===== src/rtl/ram_read_sequencer.sv =====
// Read-side burst engine: sweeps a wrap-around address range on the RAM read port,
// tracks the 2-cycle RAM latency and delivers words through a credit-limited skid FIFO.
module ram_read_sequencer #(
  parameter int DW        = 8,
  parameter int AW        = 6,
  parameter int BUF_DEPTH = 4
) (
  input  logic          read_clk,
  input  logic          rst,
  input  logic          start,
  input  logic [AW-1:0] start_addr,
  input  logic [AW:0]   length,
  output logic          busy,
  output logic          done,
  output logic [AW-1:0] read_addr,
  input  logic [DW-1:0] q,
  output logic [DW-1:0] out_data,
  output logic          out_valid,
  input  logic          out_ready
);

  localparam int CW = $clog2(BUF_DEPTH + 1);
  localparam int PW = (BUF_DEPTH > 1) ? $clog2(BUF_DEPTH) : 1;
  localparam logic [AW:0] MAX_LEN = {1'b1, {AW{1'b0}}};

  typedef enum logic [1:0] {IDLE, RUN, DRAIN} state_t;

  state_t        state;
  logic [AW:0]   len;
  logic [AW:0]   issued;
  logic [AW:0]   popped;
  logic          s1;
  logic          s2;
  logic [DW-1:0] mem [BUF_DEPTH];
  logic [PW-1:0] wr_ptr;
  logic [PW-1:0] rd_ptr;
  logic [CW-1:0] buf_count;

  logic [AW:0]   len_clamped;
  logic [CW:0]   inflight;
  logic          issue;
  logic          push;
  logic          pop;
  logic          last_issue;
  logic          last_pop;

  always_comb begin
    len_clamped = (length > MAX_LEN) ? MAX_LEN : length;
    // Reads already launched plus words buffered must fit in the FIFO.
    inflight    = (CW+1)'(s1) + (CW+1)'(s2) + (CW+1)'(buf_count);
    issue       = (state == RUN) && (issued != len) && (inflight < (CW+1)'(BUF_DEPTH));
    push        = s2;
    out_valid   = (buf_count != '0);
    pop         = out_valid && out_ready;
    out_data    = mem[rd_ptr];
    last_issue  = issue && (issued == len - 1'b1);
    last_pop    = pop && (state != IDLE) && (popped == len - 1'b1);
  end

  always_ff @(posedge read_clk or posedge rst) begin
    if (rst) begin
      state     <= IDLE;
      len       <= '0;
      issued    <= '0;
      popped    <= '0;
      s1        <= 1'b0;
      s2        <= 1'b0;
      wr_ptr    <= '0;
      rd_ptr    <= '0;
      buf_count <= '0;
      read_addr <= '0;
      busy      <= 1'b0;
      done      <= 1'b0;
      for (int unsigned i = 0; i < BUF_DEPTH; i++) mem[i] <= '0;
    end else begin
      done <= 1'b0;
      s1   <= issue;
      s2   <= s1;

      if (push) begin
        mem[wr_ptr] <= q;
        wr_ptr      <= wr_ptr + 1'b1;
      end
      if (pop) begin
        rd_ptr <= rd_ptr + 1'b1;
        popped <= popped + 1'b1;
      end
      if (push && !pop)      buf_count <= buf_count + 1'b1;
      else if (pop && !push) buf_count <= buf_count - 1'b1;

      if (issue) begin
        read_addr <= read_addr + 1'b1;
        issued    <= issued + 1'b1;
      end

      case (state)
        IDLE: begin
          if (start) begin
            if (len_clamped == '0) begin
              done <= 1'b1;
            end else begin
              state     <= RUN;
              busy      <= 1'b1;
              read_addr <= start_addr;
              len       <= len_clamped;
              issued    <= '0;
              popped    <= '0;
            end
          end
        end
        RUN: begin
          if (last_pop) begin
            state <= IDLE;
            busy  <= 1'b0;
            done  <= 1'b1;
          end else if (last_issue) begin
            state <= DRAIN;
          end
        end
        DRAIN: begin
          if (last_pop) begin
            state <= IDLE;
            busy  <= 1'b0;
            done  <= 1'b1;
          end
        end
        default: state <= IDLE;
      endcase
    end
  end

endmodule

===== config.mk =====
export PLATFORM = ihp-sg13g2
export DESIGN_NAME = ram_read_sequencer
export DESIGN_NICKNAME = d
export VERILOG_FILES = /design/src/rtl/ram_read_sequencer.sv
export SDC_FILE = /design/constraint.sdc
export NUM_CORES = 1
export LEC_CHECK = 0
export BUFFER_PORTS_ARGS = -buffer_cell sg13g2_buf_2
export CAP_MARGIN = 20
export CORE_UTILIZATION = 35
export CTS_BUF_LIST = sg13g2_buf_16
export CTS_CLUSTER_DIAMETER = 120
export CTS_CLUSTER_SIZE = 4
export DETAILED_ROUTE_END_ITERATION = 16
export PLACE_DENSITY_LB_ADDON = 0.15
export SLEW_MARGIN = 20
export SYNTH_ARGS = -nofsm -noshare
export SYNTH_HDL_FRONTEND = slang
export SYNTH_SLANG_ARGS = --single-unit

===== constraint.sdc =====
create_clock -name read_clk -period 2.03 [get_ports read_clk]
set_input_delay 0.1015 -clock read_clk [delete_from_list [all_inputs] [get_ports read_clk]]
set_output_delay 0.1015 -clock read_clk [all_outputs]
set_load 0.01 [all_outputs]

---- Word-level counts from Yosys, hierarchy flattened ----
Cells that the tools add are included.
word-level totals
  flip-flop bits (word level) ............. 72
  logic and storage cells ................. 100
  output and inout bits ................... 17
  bits of input ports ..................... 25
cells by class
  $add $sub $neg .......................... 10
  magnitude comparators ................... 5
  equal/unequal tests ..................... 10
  multiplexer cells ....................... 35
  reduce and logical (&&, ||, !) cells .... 21
  bitwise logic cells ..................... 3
operators by type and width
  operator                                                             count
  7-bit two-way mux                                                    9
  32-bit bitwise mux                                                   1
  6-bit two-way mux                                                    4
  8-bit two-way mux                                                    3
  8-bit binary-select mux with 2-bit select                            1
  8-bit demux with 2-bit select                                        1
  7-bit by 1-bit adder with 7-bit output (second input constant)       2
  7-bit equality test                                                  2
  2-bit two-way mux                                                    5
  1-bit logical AND                                                    9
  4-bit AND reduction                                                  2
  7-bit > comparator (second input constant)                           1
  7-bit zero test                                                      1
  7-bit != test                                                        1
  7-bit by 1-bit subtractor with 7-bit output (second input constant)  1
  6-bit by 1-bit adder with 6-bit output (second input constant)       1
  3-bit >= comparator (second input constant)                          2
  1-bit two-way mux                                                    6
  3-bit two-way mux                                                    2
  2-bit != test (second input constant)                                3
  2-bit NOT with 3-bit output                                          2
  2-bit one-hot mux with 3 select lines                                1
  2-bit nonzero test                                                   3
  2-bit by 1-bit adder with 2-bit output (second input constant)       2
  17 further kinds                                                     19

---- Longest topological paths before layout ----
Gate-level depths: netlist of the first run.
  depth in word-level cells ............... 8
  mapped depth ............................ 9
  gate-level depth less buffers ........... 6

---- Worst setup path before layout of the first run ----
Ideal clock, no wire load.
  path kind ............................... register to register
  start ................................... register len[3]
  end ..................................... register issued[3]
  path buffers ............................ 2
  library setup time ...................... 0.123 ns
  cell stages (with the launch flop) ...... 9
  required time ........................... 1.907 ns
  period minus slack after synthesis ...... 1.175 ns
  slack ................................... 0.855 ns
  data arrival time ....................... 1.052 ns
  cells stage by stage .................... dfrbpq_1 > xor2_1 > nor4_1 > a221oi_1 > buf_2 > buf_8 > nand4_1 > nand3_1 > o21ai_1
between the ends
  word-level cells in the longest chain between the ends .. 7
ends and longest elaborated chain
  what                               line  text
  start, declared                    29    logic [AW:0] len;
  start signal, assigned             105   len <= len_clamped;
  7-bit != test *                    51    issue = (state == RUN) && (issued != len) && (inflight < (CW+1)'(BUF_DEPTH));
  1-bit logical AND * (2 in series)  51
  net issue                          41    logic issue;
  7-bit two-way mux *                91    if (issue) begin
  7-bit two-way mux                  99    if (len_clamped == '0) begin
  7-bit two-way mux                  98    if (start) begin
  7-bit two-way mux *                96    case (state)
  end signal, assigned               93    issued <= issued + 1'b1;
  end, declared                      30    logic [AW:0] issued;
Mark *: on every way through the listed nets, which the timed path passes. The rest lies on a longest branch.
A chain may end at the register's enable or synchronous reset.

---- Worst setup path in the final report of the first run ----
  start ................................... register len[3]
  end ..................................... register read_addr[4]
between the ends
  word-level cells in the longest chain between the ends .. 7
ends and longest elaborated chain
  what                               line  text
  7-bit != test *                    51
  1-bit logical AND * (2 in series)  51
  6-bit two-way mux *                91
  6-bit two-way mux                  99
  6-bit two-way mux                  98
  6-bit two-way mux *                96
  end signal, assigned               92    read_addr <= read_addr + 1'b1;
  end signal, assigned               104   read_addr <= start_addr;
  end, declared                      15    output logic [AW-1:0] read_addr,
Every way passes the cells marked *; elsewhere a longest branch is shown, timed or not.

==> out/results.ini, run 1 <==
[outcome]
status=finished with violations
violations=fanout limit

[placement]
io_buffers=41
postPlaceCellArea_um2=7020
place_congestion=0.489
dp_cells=376
dp_hpwl_um=8260

[timing]
finalSetupTns_ns=0
max_freq_mhz=659
drv_fanout=1
final.min_clock_period_ns=1.52
fin_skew_ns=0.00573
tightest_slew_ns=0.605
fin_crit_sh_pct=74.8
hold_viol=0
max-slew-margin-rel_pct=75.9
rsz0062_at_grt=false
slew_violations=0
setup_viol=0

[drt]
route.detailed.wl_per_inst_um=28.4
drc_errors=0
drtAntennaViolNets=0
wl_metal3_um=4650
drt_first_pass_iters=4
routed_wl_um=11400
dr.first_iter.drc_count=89
num_vias=2486
wl_metal4_um=18
wl_metal2_um=6700
vias_per_cell=6.20

[logic_synthesis]
synth-main-ff-cell=dfrbpq_1
synthesis.area_um2=6660
synth.yosys.seq_area_share_pct=53.0
ys_types=34
syn_inst=327
yosysWarnings=1
avgSynthCellArea_um2=20.4
ys_seq_elements=72
syn_nets=352

[cts]
clock_sinks=72
path_clk_slew_ns=0.02
clock_latency_ns=0.21
cts_root_buf=buf_16
cts_setup_buffers=0
cts_tree=done
htreeDepth=4
cts_buffers=17
cts_buffer_depth=2
post_cts_resized=0
hold_buffers=0

[power]
p_per_area_nw_per_um2=873
power_frac_comb_pct=28.2
switching_share_pct=25.0
p_sw_uw=1710
max-vdd-ir-drop_mv=18.4
p_int_uw=5130
p_leak_uw=0.726
seq_power_share_pct=46.6
p_clk_share_pct=25.2

[setup_path]
r2r_setup_slack_ns=0.51
critPathMaxFanout=7
reg2reg_depth=7
critPathLaunchType=register
cp-end-kind=register
crit_arrival_ns=1.60
r2r_end=read_addr[4]$_DFF_PP0_
r2r-start=len[3]$_DFFE_PP0P_
path_class=register to register
cp.required_ns=2.11

[grt]
grt.total_usage_pct=5.39
metal2_usage_pct=14.4
grtUsagemetal4_pct=0
grt_first_pass_wirelength_um=18300
first_global_vias=2773
antenna_found_initial=0
grt-ovfl-total=0
grt-busiest-layer=Metal2
use_metal3_pct=7.89
grt_max_degree=17

[floorplanning]
io_pins=42
dieArea_um2=29900
fp-row-count=36
tap_cells=0
start_util_pct=35.6
die_w_um=173
core_area_um2=18700
die_h_um=173

[flow_run]
maxCapViolations=0

[layout]
fin_cells=401
antenna_cells=0
drive_above_1_share_pct=15.5
nNetsFinal=420
design_area_um2=7830
final_core_util_pct=41.9
area_growth_syn_to_layout_pct=17.7
fillers=1142

[worst_hold_path]
min-delay-start=start_addr[3]
hold_end=read_addr[3]$_DFF_PP0_
min_path_type=input port to register
min_path_cells=3

[layer usage]
layer   share of wire, %  vias to the layer above
Metal5                 0                        -
Metal1                 -                     1352
Metal3                41                        8
Metal4              0.16                        0
Metal2                59                     1126
[power groups by stage]
stage	clock network, µW	logic, µW	registers, µW
global placement	0	1950	3200
detailed placement	0	1950	3210
floorplan	0	1600	3080
finish	1720	1930	3190
global route	1810	2150	3260
CTS	1750	1970	3190
[registers in the layout, indices dropped and copies added (netlist names)]
register	flops
mem	32
wr_ptr	2
rd_ptr	2
issued	7
len	7
buf_count	3
read_addr	6
done	1
busy	1
popped	7
state	2
push	1
s1	1
[cells in the final DEF (no fill, tap or decap), types with 7 or more instances in the layout]
cell      count
nor3_1        8
buf_2        41
nand2b_1     15
nor2_1       22
a21oi_1       8
o21ai_1      20
buf_16       17
nand2_1      23
mux4_1        8
mux2_1       34
xor2_1       24
inv_1        17
xnor2_1      19
buf_1        24
nand4_1       7
dfrbpq_1     72
nand3_1       9
[worst max path at each step]
stage          slack, ns          startpoint                  endpoint  cells past startpoint
2_1_floorplan       0.47                 rst  buf_count[0]$_DFFE_PP0P_                      1
3_3_place_gp        0.54  len[3]$_DFFE_PP0P_    read_addr[4]$_DFF_PP0_                      7
3_5_place_dp        0.52  len[3]$_DFFE_PP0P_    read_addr[4]$_DFF_PP0_                      7
4_1_cts             0.51  len[3]$_DFFE_PP0P_    read_addr[4]$_DFF_PP0_                      7
5_1_grt             0.33  len[3]$_DFFE_PP0P_    read_addr[4]$_DFF_PP0_                      7
6_report            0.51  len[3]$_DFFE_PP0P_    read_addr[4]$_DFF_PP0_                      7
[cell usage after synthesis, drive strengths merged, types with 2 or more instances]
master	count	area share [%]
nand2b	15	2.0
nand2	23	2.5
a21oi	8	1.1
xnor2	19	4.1
a22oi	2	0.33
nor3	9	1.3
and3	2	0.38
and4	3	0.65
nand3	9	1.2
inv	9	0.74
nand4	7	1.1
mux4	8	4.6
mux2	34	9.3
nor2	22	2.4
nand3b	5	0.95
buf	16	2.8
a221oi	2	0.44
a21o	2	0.38
nor4	6	1.1
dfrbpq	72	53
nor2b	4	0.60
and2	3	0.41
xor2	24	5.2
o21ai	20	2.7
[layout make-up]
type | count | area (µm²) | area share (%)
Inverter | 9 | 49.0 | 0.625
Sequential cell | 72 | 3530 | 45.0
Clock buffer | 17 | 771 | 9.84
Clock inverter | 8 | 43.5 | 0.556
Timing Repair Buffer | 65 | 546 | 6.97
Multi-Input combinational cell | 230 | 2900 | 37.0
[logic make-up after synthesis]
| logic type | Yosys count | share of synthesized area, % |
|---|---|---|
| XOR/XNOR | 43 | 9.38 |
| AO/OA/AOI/OAI | 34 | 4.96 |
| buffers and inverters | 25 | 3.49 |
| flip-flops | 72 | 53.0 |
| AND/OR/NAND/NOR | 111 | 15.3 |
| multiplexers | 42 | 13.8 |
[metrics by stage]
step	worst slack, ns	hold slack (ns)	power (µW)
floorplan	0.466	0.197	4680
global placement	0.544	0.208	5140
detailed placement	0.525	0.209	5160
CTS	0.509	0.0389	6910
global route	0.332	0.0383	7220
finish	0.512	0.0521	6840
[worst max-delay path: stages (launching register included)]
cell and delay (ns):
dfrbpq_1 0.23, xor2_1 0.20, nor4_1 0.10, a221oi_1 0.26, buf_1 0.23, nand4_1 0.16
xor2_1 0.13, a21oi_1 0.08
(Power assumes the default switching activity.)
==> run 2, diff against run 1 <==
Clock period 2.03 ns to 1.6 ns, I/O delays scaled along.
==> run 2 against run 1 <==
Cell area up 0.81%. Sequential power up 27%. Sequential cell count unchanged. The flow still finishes with violations (fanout limit). Highest routed layer unchanged. Clock power up 26%. Critical path depth up 1. Register-to-register slack worse by 0.37 ns. Critical endpoint is now read_addr[2]$_DFF_PP0_. Cell count up 2.0%. Sequential share of layout area down 0.36 points. Non-clock buffer count up 8. Routed wire length down 1.1%. Combinational power up 28%.
==> out/results.ini, run 2 (synthesized netlist as in run 1, its figures left out) <==
[layout]
largest-register=mem
area_growth_syn_to_layout_pct=18.6
largest_register_ffs=32  ; unchanged
nNetsFinal=428  ; +1.9%
drive_above_1_share_pct=15.9  ; +0.43 points
final_cell_mix=dfrbpq_1, buf_2, mux2_1
antenna_cells=0  ; unchanged
final_core_util_pct=42.3  ; +0.34 points
final_common_cell=dfrbpq_1

[drt]
vias_per_cell=6.31  ; +1.8%
dr.first_iter.drc_count=72  ; -19%
drtAntennaViolNets=0  ; unchanged
num_vias=2580  ; +3.8%
routed_wl_um=11300  ; -1.1%
route.detailed.wl_per_inst_um=27.5  ; -3.0%
drc_errors=0  ; unchanged
drt_first_pass_iters=4  ; unchanged

[worst_hold_path]
min_path_type=input port to register
min_path_cells=3  ; unchanged
hold_end=read_addr[0]$_DFF_PP0_
min-delay-start=start_addr[0]

[timing]
finalSetupTns_ns=0  ; unchanged
tightest_slew_ns=0.409  ; -0.196 ns
hold_viol=0  ; unchanged
rsz0062_at_grt=false
fin_ws_ns=0.145  ; -0.367 ns
drv_fanout=1  ; unchanged
slew_violations=0  ; unchanged
fin_crit_sh_pct=90.9  ; +16 points
final.min_clock_period_ns=1.45  ; -0.0631 ns
setup_viol=0  ; unchanged
max_freq_mhz=688  ; +4.3%
fin_skew_ns=0.0146  ; +0.00883 ns
max-slew-margin-rel_pct=83.7  ; +7.8 points

[outcome]
status=finished with violations
violations=fanout limit

[flow_run]
maxCapViolations=0  ; unchanged

[placement]
io_buffers=41  ; unchanged
pre_cts_slack_ns=0.160  ; -0.365 ns
place_congestion=0.499  ; +2.2%
dp_hpwl_um=8600  ; +4.1%

[grt]
grt.total_usage_pct=5.40  ; +0.013 points
antenna_found_initial=0  ; unchanged
grt_first_pass_wirelength_um=18400  ; +0.35%
first_global_vias=2823  ; +1.8%
grt_max_degree=17  ; unchanged
grt-ovfl-total=0  ; unchanged

[setup_path]
critPathLaunchType=register
cp_num_buf_inv=2  ; +1
cp-end-kind=register
crit_cells=8  ; +1
crit_arrival_ns=1.53  ; -0.07 ns
r2r_setup_slack_ns=0.15  ; -0.37 ns
path_cells=xor2_1, nor4_1, a221oi_1, buf_2, buf_1, nand3_1, xor2_1, o21ai_1
critPathMaxFanout=8  ; +1
cp.required_ns=1.68  ; -0.43 ns
path_class=register to register
cpPeakStageDelay_ns=0.24  ; -0.02 ns
reg2reg_depth=8  ; +1
r2r_end=read_addr[2]$_DFF_PP0_
path_common_cell=xor2_1
crit_family=XOR/XNOR gates
slowest_stage=dfrbpq_1
r2r-start=len[3]$_DFFE_PP0P_

[power]
totalPowerFinal_uw=8680  ; +27%
p_sw_uw=2150  ; +26%
p_per_area_nw_per_um2=1100  ; +26%
switching_share_pct=24.8  ; -0.25 points
seq_power_share_pct=46.5  ; about the same
p_clk_share_pct=24.9  ; -0.3 points
p_leak_uw=0.730  ; +0.48%
max-vdd-ir-drop_mv=11.0  ; -40%
power_frac_comb_pct=28.5  ; +0.3 points
p_int_uw=6530  ; +27%

[cts]
hold_buffers=0  ; unchanged
path_clk_slew_ns=0.02  ; about the same
cts_tree=done
cts_buffer_depth=2  ; unchanged
post_cts_resized=0  ; unchanged
clock_latency_ns=0.22  ; about the same
cts_root_buf=buf_16
cts_buffers=17  ; unchanged
clock_sinks=72  ; unchanged
cts_setup_buffers=0  ; unchanged
htreeDepth=4  ; unchanged

[floorplanning]
start_util_pct=35.6  ; unchanged
io_pins=42  ; unchanged
tap_cells=0  ; unchanged
core_area_um2=18700  ; unchanged
die_h_um=173  ; unchanged
dieArea_um2=29900  ; unchanged
fp-row-count=36  ; unchanged
die_w_um=173  ; unchanged

## run 2: cell count changes in the layout (fill, tap and decap cells not counted), sizes merged
cell	change
buf	+8
## run 2: how the worst max path moves through the flow
stage	start	endpoint	slack [ns]
2_1_floorplan	rst	buf_count[0]$_DFFE_PP0P_	0.06
3_3_place_gp	len[3]$_DFFE_PP0P_	issued[3]$_DFF_PP0_	0.19
3_5_place_dp	len[3]$_DFFE_PP0P_	read_addr[2]$_DFF_PP0_	0.16
4_1_cts	len[3]$_DFFE_PP0P_	read_addr[2]$_DFF_PP0_	0.15
5_1_grt	len[3]$_DFFE_PP0P_	read_addr[2]$_DFF_PP0_	0.01
6_report	len[3]$_DFFE_PP0P_	read_addr[2]$_DFF_PP0_	0.15
## run 2: stage by stage
stage,area [µm²],cells,hold slack (ns)
global placement,7080,384,0.215
finish,7900,409,0.0339
global route,7900,409,0.0258
CTS,7900,409,0.0180
detailed placement,7080,384,0.213
floorplan,6660,327,0.176
## run 2: power groups by stage
stage | Clock, µW | Sequential [µW] | Combinational [µW]
after floorplan | 0 | 3900 | 2030
after global routing | 2280 | 4130 | 2750
after CTS | 2200 | 4050 | 2520
after global placement | 0 | 4050 | 2500
final | 2160 | 4040 | 2480
after detailed placement | 0 | 4070 | 2500
## run 2: metal layers
| layer | track usage (%) | vias up | routed length (µm) |
|---|---|---|---|
| Metal1 | - | 1371 | - |
| Metal2 | 14.0 | 1179 | 6270 |
| Metal3 | 8.29 | 30 | 4740 |
| Metal4 | 0 | 0 | 242 |
| Metal5 | 0 | - | 0 |
## run 2: area by class of cell
type | count | area [µm²]
repair buffers | 73 | 610
flip-flops and latches | 72 | 3530
clock buffers | 17 | 771
inverters | 9 | 49.0
fillers | 1094 | 10800
clock inverters | 8 | 43.5
multi-input cells | 230 | 2900
## run 2: worst reg2reg max path, stage delays in order (launching register included)
cell      delay [ns]
dfrbpq_1        0.24
xor2_1          0.22
nor4_1          0.10
a221oi_1        0.17
buf_2           0.18
buf_1           0.12
nand3_1         0.10
xor2_1          0.12
o21ai_1         0.09
==> run 3, diff against run 2 <==
Clock period 1.6 ns to 1.58 ns, I/O delays scaled along.
==> run 3 against run 2 <==
Non-clock buffer count increased by 19. Die area unchanged. Fmax increased by 2.2%. Largest cell class unchanged. The flow still finishes with violations (fanout limit). Power grew 2.6%. Utilization increased by 1.2 points.
==> out/results.ini, run 3 (synthesized netlist as in run 1, its figures left out) <==
[outcome]
status=finished with violations
violations=fanout limit

[setup_path]
crit_path_start=len[1]$_DFFE_PP0P_
path_class=register to register
cp.required_ns=1.68  ; about the same
critPathLaunchType=register
reg2reg_depth=7  ; -1
crit_arrival_ns=1.53  ; about the same
r2r_setup_slack_ns=0.16  ; about the same
r2r-start=len[1]$_DFFE_PP0P_
critPathMaxFanout=6  ; -2
crit_end=done$_DFF_PP0_
r2r_end=done$_DFF_PP0_
cp-end-kind=register

[power]
p_sw_uw=2230  ; +3.5%
seq_power_share_pct=45.6  ; -0.9 points
power_frac_comb_pct=29.7  ; +1.2 points
p_clk_share_pct=24.7  ; -0.2 points
p_leak_uw=0.716  ; -1.8%
switching_share_pct=25.0  ; +0.23 points
p_per_area_nw_per_um2=1100  ; -0.23%
totalPowerFinal_uw=8900  ; +2.6%
p_int_uw=6680  ; +2.3%
max-vdd-ir-drop_mv=9.16  ; -17%

[cts]
htreeDepth=4  ; unchanged
path_clk_slew_ns=0.02  ; about the same
cts_buffers=17  ; unchanged
cts_buffer_depth=2  ; unchanged
clock_sinks=72  ; unchanged
cts_tree=done
cts_root_buf=buf_16
clock_latency_ns=0.22  ; about the same

[drt]
drt_first_pass_iters=4  ; unchanged
num_vias=2623  ; +1.7%
route.detailed.wl_per_inst_um=26.6  ; -3.3%
drtAntennaViolNets=0  ; unchanged
dr.first_iter.drc_count=110  ; +53%
drc_errors=0  ; unchanged
vias_per_cell=6.13  ; -2.8%
routed_wl_um=11400  ; +1.2%

[timing]
finalSetupTns_ns=0  ; unchanged
max-slew-margin-rel_pct=84.0  ; +0.33 points
fin_ws_ns=0.156  ; +0.0107 ns
drv_fanout=1  ; unchanged
whs_ns=0.0451  ; +0.0112 ns
slew_violations=0  ; unchanged
final.min_clock_period_ns=1.42  ; -0.0307 ns
setup_viol=0  ; unchanged
fin_crit_sh_pct=90.1  ; -0.79 points
hold_viol=0  ; unchanged
rsz0062_at_grt=false
tightest_slew_ns=0.400  ; -0.00834 ns
fin_skew_ns=0.0233  ; +0.00877 ns
max_freq_mhz=702  ; +2.2%

[layout]
largest-register=mem
nNetsFinal=447  ; +4.4%
drive_above_1_share_pct=15.4  ; -0.47 points
largest_register_ffs=32  ; unchanged
final_common_cell=dfrbpq_1
antenna_cells=0  ; unchanged
area_growth_syn_to_layout_pct=22.0
fillers=1100  ; +0.55%
final_cell_mix=dfrbpq_1, buf_2, buf_1

[worst_hold_path]
min_path_type=input port to register

[flow_run]
maxCapViolations=0  ; unchanged

[grt]
antenna_found_initial=0  ; unchanged
grt_max_degree=17  ; unchanged
grt_first_pass_wirelength_um=18300  ; -0.43%
grt-ovfl-total=0  ; unchanged
first_global_vias=2812  ; -0.39%
grt.total_usage_pct=5.39  ; -0.016 points

[placement]
io_buffers=41  ; unchanged
pre_cts_slack_ns=0.120  ; -0.0400 ns
place_congestion=0.488  ; -2.2%
dp_hpwl_um=8500  ; -1.1%

[floorplanning]
dieArea_um2=29900  ; unchanged
tap_cells=0  ; unchanged
fp-row-count=36  ; unchanged
start_util_pct=35.6  ; unchanged
io_pins=42  ; unchanged
core_area_um2=18700  ; unchanged
die_h_um=173  ; unchanged
die_w_um=173  ; unchanged

-- run 3: what timing repair did --
| action | in CTS | in global routing |
|---|---|---|
| setup buffers | 0 | 7 |
| resized for setup | 0 | 1 |
| endpoints found under the setup margin | 0 | 7 |
| endpoints found under the hold margin | 0 | 9 |
| hold buffers | 0 | 9 |
-- run 3: worst min-delay path by stage --
stage | startpoint | to | slack [ns] | depth (start not counted)
6_report | length[1] | len[1]$_DFFE_PP0P_ | 0.05 | 3
5_1_grt | length[4] | len[4]$_DFFE_PP0P_ | 0.007 | 3
4_1_cts | start_addr[3] | read_addr[3]$_DFF_PP0_ | 0.01 | 3
3_5_place_dp | s1$_DFF_PP0_ | push$_DFF_PP0_ | 0.22 | 0
3_3_place_gp | s1$_DFF_PP0_ | push$_DFF_PP0_ | 0.21 | 0
2_1_floorplan | length[6] | len[6]$_DFFE_PP0P_ | 0.17 | 2
-- run 3: metrics by stage --
stage | std cells | cell area (µm²) | util, %
after floorplan | 327 | 6660 | -
after global placement | 387 | 7110 | 38.0
after detailed placement | 387 | 7110 | 38.0
after CTS | 412 | 7920 | 42.4
after global routing | 428 | 8120 | 43.5
final | 428 | 8120 | 43.5
-- run 3: worst max-delay path, stage by stage (launching register included) --
cell and delay [ns]:
dfrbpq_1 0.19, buf_1 0.13, or3_1 0.17, xnor2_1 0.13, a221oi_1 0.11, nand3_1 0.15
nor4_1 0.29, nand2b_1 0.13
-- run 3: layer usage --
| metal | up-vias | track usage (%) | routed length, µm |
|---|---|---|---|
| Metal5 | - | 0 | 0 |
| Metal4 | 0 | 0 | 72 |
| Metal3 | 24 | 8.18 | 4670 |
| Metal2 | 1194 | 14.1 | 6640 |
| Metal1 | 1405 | - | - |
-- run 3: cell type report --
| cell class | instances | area, µm² | share of cell area [%] |
|---|---|---|---|
| flip-flops and latches | 72 | 3530 | 43.4 |
| multi-input cells | 230 | 2900 | 35.7 |
| clock inverters | 8 | 43.5 | 0.536 |
| repair buffers | 92 | 831 | 10.2 |
| inverters | 9 | 49.0 | 0.603 |
| clock buffers | 17 | 771 | 9.50 |
-- run 3: power by group through the flow --
stage               clock, µW  combinational [µW]  sequential [µW]
global route             2320                2920             4140
floorplan                   0                2060             3950
CTS                      2240                2610             4070
finish                   2200                2640             4060
global placement            0                2570             4070
detailed placement          0                2590             4090
